`config.mk`:
```
export PLATFORM = ihp-sg13g2
export DESIGN_NAME = ks_multiword_adder
export DESIGN_NICKNAME = d
export VERILOG_FILES = /design/src/rtl/ks_multiword_adder.sv
export SDC_FILE = /design/constraint.sdc
export NUM_CORES = 1
export LEC_CHECK = 0
export ABC_AREA = 1
export ABC_CLOCK_PERIOD_IN_PS = 1740
export BUFFER_PORTS_ARGS = -buffer_cell sg13g2_buf_2
export CAP_MARGIN = 15
export CORE_MARGIN = 24
export CORE_UTILIZATION = 31
export DETAILED_ROUTE_END_ITERATION = 12
export PLACE_DENSITY = 0.47
export SLEW_MARGIN = 20
export SYNTH_ARGS = -nofsm -noshare
export SYNTH_HDL_FRONTEND = slang
export SYNTH_HIERARCHICAL = 1
export SYNTH_SLANG_ARGS = --single-unit
```
`constraint.sdc`:
```
create_clock -name clk -period 1.74 [get_ports clk]
set_input_delay 0.348 -clock clk [delete_from_list [all_inputs] [get_ports clk]]
set_output_delay 0.348 -clock clk [all_outputs]
set_load 0.05 [all_outputs]
```
`src/rtl/ks_multiword_adder.sv`:
```
// Multi-cycle wide adder. One 16-bit Kogge-Stone slice is reused for every
// word, least-significant word first, with the carry held in a register between words.

module kogge_stone #(
    parameter int NBITS = 16
) (
    input  logic [NBITS-1:0] a,
    input  logic [NBITS-1:0] b,
    input  logic             carry_in,
    output logic [NBITS-1:0] sum_out,
    output logic             carry_out
);
    localparam int LV = $clog2(NBITS);

    logic [NBITS-1:0]        p0;
    logic [LV:0][NBITS-1:0]  g;
    logic [LV:0][NBITS-1:0]  p;

    assign p0   = a ^ b;
    // The carry-in is folded into bit 0's generate, so the prefix tree needs no extra column
    assign g[0] = (a & b) | {{(NBITS-1){1'b0}}, p0[0] & carry_in};
    assign p[0] = p0;

    for (genvar lv = 0; lv < LV; lv++) begin : g_lvl
        localparam int D = 1 << lv;
        for (genvar i = 0; i < NBITS; i++) begin : g_bit
            if (i >= D) begin : g_cmb
                assign g[lv+1][i] = g[lv][i] | (p[lv][i] & g[lv][i-D]);
                assign p[lv+1][i] = p[lv][i] & p[lv][i-D];
            end else begin : g_pass
                assign g[lv+1][i] = g[lv][i];
                assign p[lv+1][i] = p[lv][i];
            end
        end
    end

    assign sum_out   = p0 ^ {g[LV][NBITS-2:0], carry_in};
    assign carry_out = g[LV][NBITS-1];
endmodule

module ks_multiword_adder #(
    parameter int NBITS = 16,
    parameter int WORDS = 4
) (
    input  logic                   clk,
    input  logic                   rst_n,
    input  logic                   in_valid,
    output logic                   in_ready,
    input  logic [NBITS*WORDS-1:0] a,
    input  logic [NBITS*WORDS-1:0] b,
    input  logic                   carry_in,
    output logic                   out_valid,
    input  logic                   out_ready,
    output logic [NBITS*WORDS-1:0] sum,
    output logic                   carry_out,
    output logic                   ovf
);
    localparam int W  = NBITS * WORDS;
    localparam int IW = $clog2(WORDS);
    localparam logic [IW-1:0] LAST = IW'(WORDS - 1);

    localparam logic [1:0] IDLE = 2'd0;
    localparam logic [1:0] RUN  = 2'd1;
    localparam logic [1:0] DONE = 2'd2;

    logic [1:0]       state;
    logic [W-1:0]     a_sh, b_sh, sum_sh;
    logic             carry_r;
    logic [IW-1:0]    idx;
    logic             msb_a, msb_b;
    logic [NBITS-1:0] ks_sum;
    logic             ks_cout;

    kogge_stone #(.NBITS(NBITS)) u_ks (
        .a         (a_sh[NBITS-1:0]),
        .b         (b_sh[NBITS-1:0]),
        .carry_in  (carry_r),
        .sum_out   (ks_sum),
        .carry_out (ks_cout)
    );

    always_ff @(posedge clk or negedge rst_n) begin
        if (!rst_n) begin
            state   <= IDLE;
            a_sh    <= '0;
            b_sh    <= '0;
            sum_sh  <= '0;
            carry_r <= 1'b0;
            idx     <= '0;
            msb_a   <= 1'b0;
            msb_b   <= 1'b0;
        end else begin
            case (state)
                IDLE: if (in_valid) begin
                    a_sh    <= a;
                    b_sh    <= b;
                    carry_r <= carry_in;
                    msb_a   <= a[W-1];
                    msb_b   <= b[W-1];
                    idx     <= '0;
                    state   <= RUN;
                end
                RUN: begin
                    // Each slice result enters at the top; after WORDS shifts slice 0 sits at the bottom
                    sum_sh  <= {ks_sum, sum_sh[W-1:NBITS]};
                    a_sh    <= a_sh >> NBITS;
                    b_sh    <= b_sh >> NBITS;
                    carry_r <= ks_cout;
                    idx     <= idx + 1'b1;
                    if (idx == LAST) state <= DONE;
                end
                DONE: if (out_ready) state <= IDLE;
                default: state <= IDLE;
            endcase
        end
    end

    assign in_ready  = (state == IDLE);
    assign out_valid = (state == DONE);
    assign sum       = sum_sh;
    assign carry_out = carry_r;
    assign ovf       = out_valid && (msb_a == msb_b) && (sum_sh[W-1] != msb_a);
endmodule

```
==> flow_summary.ini, run 1 <==
[run_status]
outcome = complete, but fails checks
violations = max-fanout violations, negative setup slack

[synthesis]
ys_seq_area_frac = 0.519
synth.area.top_cells = dfrbpq_1 (52%), nand2_1 (22%), nand3_1 (5.2%)
synth_fp_nets = 1394
netlist_area_um2 = 18800
ys_warn_count = 4
synth_comb_area_leader = simple AND/OR/NAND/NOR gates
yosysTopAreaCellShare = 0.519
yosys-top-cells-count = nand2_1 (578), dfrbpq_1 (199), nand3_1 (108)
yosysMostFrequentCell = nand2_1
synth_compound_area_frac = 0.0548
ys_dominant_reg_cell = dfrbpq_1
synth.largest_area_cell = dfrbpq_1
synth-xor-area-share = 0.0131
netlist_instances = 1261
muxShareOfSynthArea = 0
synthSimpleGateAreaFrac = 0.316
ys_ff_latch = 199
syn_avg_cell_area_um2 = 14.9
synth_cell_types = 27

[sta]
max_slew.worst_pin.slew_ns = 0.230
drv_fanout = 1
setup_tns_ns = -0.0765
period_minus_slack_ns = 1.82
timing.fmax_ghz = 0.551
worst_slack_ns = -0.0765
clock-skew-final_ns = 0.00605
hold_viol_final = 0
rsz0062_at_grt = true
maxSlewHeadroom = 0.908
setup_viol = 1
slew_violations = 0
period_share = 1.04

[placed_design]
gp_congestion = 0.535
dpl.hpwl_um = 35000
io_buffers = 200
placed_area_um2 = 20700
dpl.cell_count = 1574

[power_and_ir_drop]
pwr-share-comb = 0.372
powerDensity_nw_per_um2 = 1010
peakVddDrop_uv = 19600
p_int_mw = 14.9
p_clk_frac = 0.185
seqPwrFrac = 0.444
power_switching_mw = 7.73
swShare = 0.342
power.leakage_nw = 2410

[setup_path]
r2r-start = b_sh[0]$_DFFE_PN0P_
arrival_ns = 2.07
r2r_slack_ns = -0.08
path_buf_inv = 0
crit_family = simple AND/OR/NAND/NOR gates
startpoint = b_sh[0]$_DFFE_PN0P_
cp_cell_sequence = nor2_2 -> o21ai_1 -> nand2_1 -> nand2_2 -> nand2_2 -> nand2_2 -> nand2_2 -> nand2_2 -> nand2_2 -> nand3_1 -> nand3_1 -> nand2_1 -> nand2_2 -> nand2b_2 -> nand2_2 -> nand2_2 -> nand3_1 -> nand2_1 -> nand3_1 -> a22oi_1 -> nand3_1 -> nand2_1 -> nand2_1 -> nand2_1
critPathLaunchType = flip-flop
worst-path-max-fanout = 3
r2r-end = carry_out$_DFFE_PN0P_
cp-end-kind = flip-flop
cpMostUsedCell = nand2_2
r2r_cells = 24
slowest_stage = dfrbpq_2
setup.worst_path.class = flip-flop to flip-flop
required_ns = 2.00
slowest_delay_ns = 0.19

[hold_path]
min_path_cells = 2
holdPathEnd = state[1]$_DFFE_PN0P_
worstHoldStart = out_ready
hp-class = input port to flip-flop

[drt]
wl_metal3_um = 22400
wl_metal2_um = 20300
drtAntennaViolNets = 0
dr.max_layer_used = Metal4
num_vias = 8631
wirelength_um = 42900
first_pass_iters = 4
viasPerCell = 5.23
dr.first_iter.drc_count = 289
wl_metal4_um = 108
route.detailed.drc = 0
routedWlPerCell_um = 26.0

[floorplanning]
die_y_um = 294
row_count = 64
tapCellCount = 0
io_pins = 201
dieArea_um2 = 86500
coreArea_um2 = 59500
start_util = 0.316
die_width_um = 294

[global_routing]
grt.overflow.total = 0
antenna_found_initial = 0
grt_pass1_vias = 9503
grt_pass1_wl_um = 64000
grt_util_all_layers = 0.0651
grt_max_degree = 17

[clock_tree]
clock_latency_ns = 0.37
clock_sink_count = 199
numCtsBuffers = 49
cts_htree_levels = 5
clockBufferDepth = 3
cts_tree = built
clkTransAtPathRegs_ns = 0.03
cts_root_buffer = buf_8

[cells_and_area]
n_fill_cell = 3932
num_antenna_cells = 0
drive_gt1_frac = 0.194
layout.nets = 1776
stdcell_area_um2 = 22400
finalNonFillerCells = 1649
syn_to_final_growth_pct = 19.6
final_util = 0.378

[job]
cap_violations = 0
repair_timing:
| item | 4_1_cts | 5_1_grt |
|---|---|---|
| pin swaps | 4 | 9 |
| hold buffers | 0 | 0 |
| resized for setup | 3 | 11 |
| endpoints found under the setup margin | 3 | 8 |
| setup buffers | 14 | 11 |
power by group through the flow:
stage	clock, mW	combinational (mW)	sequential, mW
3_3_place_gp	0	8.29	10.1
3_5_place_dp	0	8.34	10.1
5_1_grt	4.46	9.51	10.2
6_report	4.18	8.42	10.0
2_1_floorplan	0	5.48	11.1
4_1_cts	4.26	8.45	10.1
per-stage QoR:
stage | setup WS (ns) | power, mW | hold WS, ns
2_1_floorplan | 0.00107 | 16.6 | 0.270
3_3_place_gp | -0.0573 | 18.4 | 0.277
3_5_place_dp | -0.0940 | 18.4 | 0.282
4_1_cts | -0.0992 | 22.8 | 0.0839
5_1_grt | -0.275 | 24.2 | 0.0869
6_report | -0.0765 | 22.6 | 0.115
worst max path at each step:
stage	cells after the start	end	slack [ns]
after floorplan	24	carry_out$_DFFE_PN0P_	0.001
after global placement	24	carry_out$_DFFE_PN0P_	-0.06
after detailed placement	24	carry_out$_DFFE_PN0P_	-0.09
after CTS	24	carry_out$_DFFE_PN0P_	-0.1
after global routing	24	carry_out$_DFFE_PN0P_	-0.28
final	24	carry_out$_DFFE_PN0P_	-0.08
routing by layer:
layer	vias up	GRT usage
Metal1	4847	-
Metal2	3754	0.137
Metal3	30	0.124
Metal4	0	0
Metal5	-	0
registers in the layout, summed over array words and instances, names as in the netlist:
name       cells
idx            2
carry_out      1
msb_b          1
b_sh          64
msb_a          1
a_sh          64
sum           64
state          2
layout by cell type (no fill, tap or decap), drive strengths merged:
cell / count
nand2: 601
buf: 455
dfrbpq: 199
nand3: 108
inv: 95
o21ai: 69
nor2: 43
a21oi: 42
xor2: 11
or2: 8
xnor2: 6
nor2b: 6
nand2b: 3
and2: 2
a22oi: 1
cell families after synthesis:
| kind of cell | Yosys count |
|---|---|
| buffers and inverters | 162 |
| and+or+nand+nor | 771 |
| DFF | 199 |
| xor gates and xnor gates | 17 |
| AOI/OAI and AO/OA | 112 |
area by class of cell:
cell class | instances | area (um^2) | share of cell area
Inverter | 88 | 513 | 0.0229
Clock buffer | 50 | 1510 | 0.0673
Sequential cell | 199 | 9750 | 0.435
Multi-Input combinational cell | 900 | 7240 | 0.323
Clock inverter | 7 | 38.1 | 0.00170
Timing Repair Buffer | 405 | 3390 | 0.151
worst register-to-register path: stages, from the launching register on:
cell	delay, ns
dfrbpq_2	0.19
nor2_2	0.04
o21ai_1	0.11
nand2_1	0.08
nand2_2	0.05
nand2_2	0.05
nand2_2	0.04
nand2_2	0.05
nand2_2	0.04
nand2_2	0.05
nand3_1	0.06
nand3_1	0.11
nand2_1	0.08
nand2_2	0.05
nand2b_2	0.04
nand2_2	0.05
nand2_2	0.03
nand3_1	0.08
nand2_1	0.06
nand3_1	0.09
a22oi_1	0.11
nand3_1	0.10
nand2_1	0.06
nand2_1	0.05
nand2_1	0.04
No activity file was read; power rests on OpenSTA's default activity.
==> run 2, diff against run 1 <==
--- a/config.mk
+++ b/config.mk
@@ -8,3 +8,3 @@
 export ABC_AREA = 1
-export ABC_CLOCK_PERIOD_IN_PS = 1740
+export ABC_CLOCK_PERIOD_IN_PS = 1850
 export BUFFER_PORTS_ARGS = -buffer_cell sg13g2_buf_2
@@ -13,4 +13,5 @@
 export CORE_UTILIZATION = 31
+export CTS_BUF_LIST = sg13g2_buf_8
 export DETAILED_ROUTE_END_ITERATION = 12
-export PLACE_DENSITY = 0.47
+export PLACE_DENSITY = 0.46
 export SLEW_MARGIN = 20
==> constraint.sdc (replaced) <==
create_clock -name clk -period 1.85 [get_ports clk]
set_input_delay 0.0925 -clock clk [delete_from_list [all_inputs] [get_ports clk]]
set_output_delay 0.0925 -clock clk [all_outputs]
set_load 0.05 [all_outputs]
==> flow_summary.ini, run 2 (synthesized netlist as in run 1, its figures left out) <==
[run_status]
outcome = complete, but fails checks
violations = max-fanout violations, negative setup slack

[power_and_ir_drop]
powerDensity_nw_per_um2 = 910
peakVddDrop_uv = 50400
power.leakage_nw = 2390

[placed_design]
io_buffers = 200
dpl.hpwl_um = 34400
gp_congestion = 0.526
preCtsSetupSlack_ns = -0.00886

[drt]
wl_metal4_um = 810
first_pass_iters = 4
route.detailed.drc = 0
dr.first_iter.drc_count = 289
viasPerCell = 5.25
routedWlPerCell_um = 25.8
drtAntennaViolNets = 0
wl_metal3_um = 22000
wl_metal2_um = 21200
num_vias = 8965
wirelength_um = 44000

[setup_path]
required_ns = 2.04
setup.worst_path.class = flip-flop to flip-flop
worst-path-max-fanout = 3
slowest_stage = dfrbpq_2
arrival_ns = 2.16
critPathLaunchType = flip-flop
cp-end-kind = flip-flop
path_buf_inv = 13
slowest_delay_ns = 0.19
cp_cell_sequence = nor2_2 -> o21ai_1 -> nand2_1 -> nand2_2 -> nand2_2 -> nand2_2 -> buf_1 -> buf_1 -> buf_1 -> buf_1 -> buf_1 -> buf_1 -> buf_1 -> buf_1 -> buf_1 -> buf_1 -> buf_1 -> buf_1 -> buf_1 -> xor2_1 -> nor2_1 -> a21oi_1
cpMostUsedCell = buf_1
crit_family = buffers and inverters

[sta]
rsz0062_at_grt = true
maxSlewHeadroom = 0.887
timing.fmax_ghz = 0.507
setup_viol = 4
period_share = 1.07
period_minus_slack_ns = 1.97
worst_slack_ns = -0.122
drv_fanout = 1
clock-skew-final_ns = 0.0133
hold_viol_final = 0
max_slew.worst_pin.slew_ns = 0.283
slew_violations = 0

[floorplanning]
die_width_um = 294
row_count = 64
start_util = 0.316
dieArea_um2 = 86500
io_pins = 201
tapCellCount = 0
coreArea_um2 = 59500
die_y_um = 294

[cells_and_area]
drive_gt1_frac = 0.194
num_antenna_cells = 0
layout.nets = 1835
final_util = 0.386
final_cell_mix = nand2_1 (570), buf_2 (226), dfrbpq_1 (197)
syn_to_final_growth_pct = 22.1
n_fill_cell = 3879
layout_commonest_cell = nand2_1

[clock_tree]
clock_latency_ns = 0.32
clockBufferDepth = 3
cts_tree = built
numCtsBuffers = 49
clkTransAtPathRegs_ns = 0.03
clock_sink_count = 199
cts_htree_levels = 5
cts_root_buffer = buf_8

[global_routing]
grt.overflow.total = 0
grt_max_degree = 17
antenna_found_initial = 0
grt_pass1_vias = 9895
grt_pass1_wl_um = 66500
grt_util_all_layers = 0.0671

[job]
cap_violations = 0

[hold_path]
hp-class = input port to flip-flop
-- run 2: cell types whose count changed in the layout (fill, tap and decap cells not counted), sizes merged --
cell         previous run  this run
buf                   455       469
dlygate4sd3             0        44
-- run 2: worst reg2reg max path: cells and delay by family, from the launching register on --
kind	cells	stage delay, ns
XOR/XNOR	1	0.12
AND/OR/NAND/NOR	6	0.38
buffers and inverters	13	0.95
AO/OA/AOI/OAI	2	0.20
flip-flops	1	0.19
-- run 2: area by class of cell --
cell class / instances / area (um^2) / share of cell area
Clock buffer: 49 / 1160 / 0.0504
Clock inverter: 7 / 38.1 / 0.00166
Inverter: 88 / 513 / 0.0224
Multi-Input combinational cell: 900 / 7260 / 0.317
Sequential cell: 199 / 9750 / 0.425
Timing Repair Buffer: 464 / 4210 / 0.184
-- run 2: final timing paths --
kind                                      from                    to  slack [ns]  depth (start not counted)
max in group asynchronous                rst_n  a_sh[40]$_DFFE_PN0P_        1.12                          4
min                                      a[17]  a_sh[17]$_DFFE_PN0P_        0.03                          5
min in group asynchronous                rst_n  b_sh[52]$_DFFE_PN0P_        0.09                          1
min reg2reg                 sum[0]$_DFFE_PN0P_    sum[0]$_DFFE_PN0P_        0.29                          2
max reg2reg                a_sh[0]$_DFFE_PN0P_   sum[51]$_DFFE_PN0P_       -0.12                         22
max                        a_sh[0]$_DFFE_PN0P_   sum[51]$_DFFE_PN0P_       -0.12                         22
-- run 2: repair_timing --
action                                 CTS  global route
endpoints found under the hold margin   46             0
pin swaps                                8            16
setup endpoints to repair                1            12
setup buffers                           69            17
hold buffers                            44             0
gates resized for setup                  3            22
-- run 2: per-stage QoR --
| stage | cell area [um^2] | setup TNS (ns) | total power [mW] | hold slack (ns) | cells |
|---|---|---|---|---|---|
| after global placement | 20500 | 0 | 17.2 | 0.238 | 1551 |
| after CTS | 22900 | -0.0237 | 20.9 | 0.00127 | 1720 |
| after floorplan | 18800 | 0 | 15.6 | 0.174 | 1261 |
| final | 22900 | -0.277 | 20.9 | 0.0300 | 1707 |
| after global routing | 22900 | -1.43 | 22.4 | 0.000645 | 1707 |
| after detailed placement | 20500 | -0.00886 | 17.2 | 0.240 | 1551 |
-- run 2: metal layers --
metal / GRT usage / part of all wire / vias to the layer above
Metal5: 0 / 0 / -
Metal2: 0.148 / 0.48 / 3917
Metal1: - / - / 4960
Metal3: 0.121 / 0.50 / 88
Metal4: 0.00219 / 0.018 / 0
-- run 2: power by group --
| part | internal (mW) | switching [mW] | total, mW |
|---|---|---|---|
| Clock | 1.95 | 1.26 | 3.22 |
| Combinational | 2.90 | 5.31 | 8.21 |
| Sequential | 8.70 | 0.731 | 9.43 |
==> run 3, diff against run 2 <==
Settings changed: CELL_PAD_IN_SITES_DETAIL_PLACEMENT set to 0, CELL_PAD_IN_SITES_GLOBAL_PLACEMENT set to 1, PLACE_DENSITY 0.46 to 0.57, SLEW_MARGIN 20 to unset.
==> flow_summary.ini, run 3 (synthesized netlist as in run 1, its figures left out) <==
[global_routing]
grt_max_degree = 17
grt.overflow.total = 0
grt_pass1_wl_um = 66800
grt_util_all_layers = 0.0681
grt_pass1_vias = 9777
antenna_found_initial = 0

[floorplanning]
coreArea_um2 = 59500
tapCellCount = 0
start_util = 0.316
io_pins = 201
row_count = 64
die_width_um = 294
die_y_um = 294
dieArea_um2 = 86500

[cells_and_area]
finalNonFillerCells = 1663
num_antenna_cells = 0
drive_gt1_frac = 0.190
syn_to_final_growth_pct = 20.1
layout.nets = 1791
n_fill_cell = 3935
layout_commonest_cell = nand2_1
final_util = 0.379
final_cell_mix = nand2_1 (572), buf_2 (214), dfrbpq_1 (196)

[sta]
timing.fmax_ghz = 0.551
period_minus_slack_ns = 1.81
drv_fanout = 1
setup_viol = 0
period_share = 0.980
slew_violations = 0
maxSlewHeadroom = 0.894
worst_slack_ns = 0.0365
hold_viol_final = 0
max_slew.worst_pin.slew_ns = 0.266
clock-skew-final_ns = 0.00860
rsz0062_at_grt = true

[drt]
route.detailed.drc = 0
wirelength_um = 44600
dr.first_iter.drc_count = 362
first_pass_iters = 4
num_vias = 8909
drtAntennaViolNets = 0
viasPerCell = 5.36
routedWlPerCell_um = 26.8

[placed_design]
preCtsSetupSlack_ns = -0.0167
dpl.hpwl_um = 35800
dpl.cell_count = 1543
io_buffers = 200
gp_congestion = 0.530

[job]
cap_violations = 0

[clock_tree]
clkTransAtPathRegs_ns = 0.03
clock_sink_count = 199
numCtsBuffers = 49
cts_tree = built
cts_htree_levels = 5
cts_root_buffer = buf_8
clock_latency_ns = 0.31
clockBufferDepth = 3

[setup_path]
worst-path-max-fanout = 3
setup.worst_path.class = flip-flop to flip-flop
r2r-end = carry_out$_DFFE_PN0P_
cp-end-kind = flip-flop
arrival_ns = 2.00
r2r_cells = 24
required_ns = 2.04
r2r_slack_ns = 0.04
critPathLaunchType = flip-flop
r2r-start = b_sh[0]$_DFFE_PN0P_

[hold_path]
hp-class = input port to flip-flop
worstHoldStart = a[34]
min_path_cells = 5
holdPathEnd = a_sh[34]$_DFFE_PN0P_

[power_and_ir_drop]
peakVddDrop_uv = 21300
powerDensity_nw_per_um2 = 915
power.leakage_nw = 2410
p_total_mw = 20.6

[run_status]
outcome = complete, but fails checks
violations = max-fanout violations
## run 3: changes by cell type in the layout (fill, tap and decap cells not counted), sizes merged
| cell | change |
|---|---|
| buf | -39 |
| dlygate4sd3 | -5 |
## run 3: layout make-up
cell class,instances,area (um^2),area share
Inverter,88,513,0.0228
Sequential cell,199,9750,0.433
Clock buffer,49,1160,0.0513
Clock inverter,7,38.1,0.00169
Multi-Input combinational cell,900,7240,0.321
Timing Repair Buffer,420,3840,0.170
## run 3: metrics by stage
stage | TNS [ns] | cell area (um^2) | hold slack (ns)
floorplan | 0 | 18800 | 0.174
global placement | 0 | 20500 | 0.239
detailed placement | -0.0167 | 20500 | 0.237
CTS | 0 | 22500 | 0.000406
global route | -0.460 | 22500 | 0.00113
finish | 0 | 22500 | 0.0326
## run 3: worst max-delay path by stage
stage | start | endpoint | cells past startpoint
floorplan | carry_out$_DFFE_PN0P_ | carry_out$_DFFE_PN0P_ | 24
global placement | a_sh[0]$_DFFE_PN0P_ | carry_out$_DFFE_PN0P_ | 24
detailed placement | a_sh[0]$_DFFE_PN0P_ | carry_out$_DFFE_PN0P_ | 24
CTS | b_sh[0]$_DFFE_PN0P_ | sum[63]$_DFFE_PN0P_ | 25
global route | carry_out$_DFFE_PN0P_ | carry_out$_DFFE_PN0P_ | 24
finish | b_sh[0]$_DFFE_PN0P_ | carry_out$_DFFE_PN0P_ | 24
## run 3: power breakdown
group	switching (mW)	internal, mW	total [mW]
combinational	5.22	2.70	7.92
sequential	0.780	8.70	9.48
clock	1.27	1.95	3.22
total	7.27	13.4	20.6
## run 3: repair_timing
action | in CTS | in global routing
hold buffers | 39 | 0
setup buffers | 25 | 7
resized for setup | 3 | 11
pin swaps | 6 | 9
hold endpoints to repair | 41 | 0
setup endpoints to repair | 1 | 5
## run 3: critical path: stages (launching register included)
cell	delay (ns)
dfrbpq_2	0.19
nor2_2	0.04
o21ai_1	0.10
nand2_1	0.08
nand2_2	0.05
nand2_2	0.05
nand2_2	0.04
nand2_2	0.04
nand2_2	0.04
nand2_2	0.05
nand3_1	0.07
nand3_1	0.11
nand2_2	0.06
nand2_2	0.05
nand2b_2	0.04
nand2_2	0.05
nand2_2	0.03
nand3_1	0.08
nand2_1	0.06
nand3_1	0.13
a22oi_1	0.11
nand3_1	0.08
nand2_1	0.04
nand2_1	0.05
nand2_1	0.03
## run 3: per-layer routing
metal   GRT usage  wire length (um)  vias up  part of all wire
Metal5          0                 0        -                 0
Metal4          0               569        0             0.013
Metal3      0.120             21900       60              0.49
Metal2      0.155             22100     3959              0.50
Metal1          -                 -     4890                 -
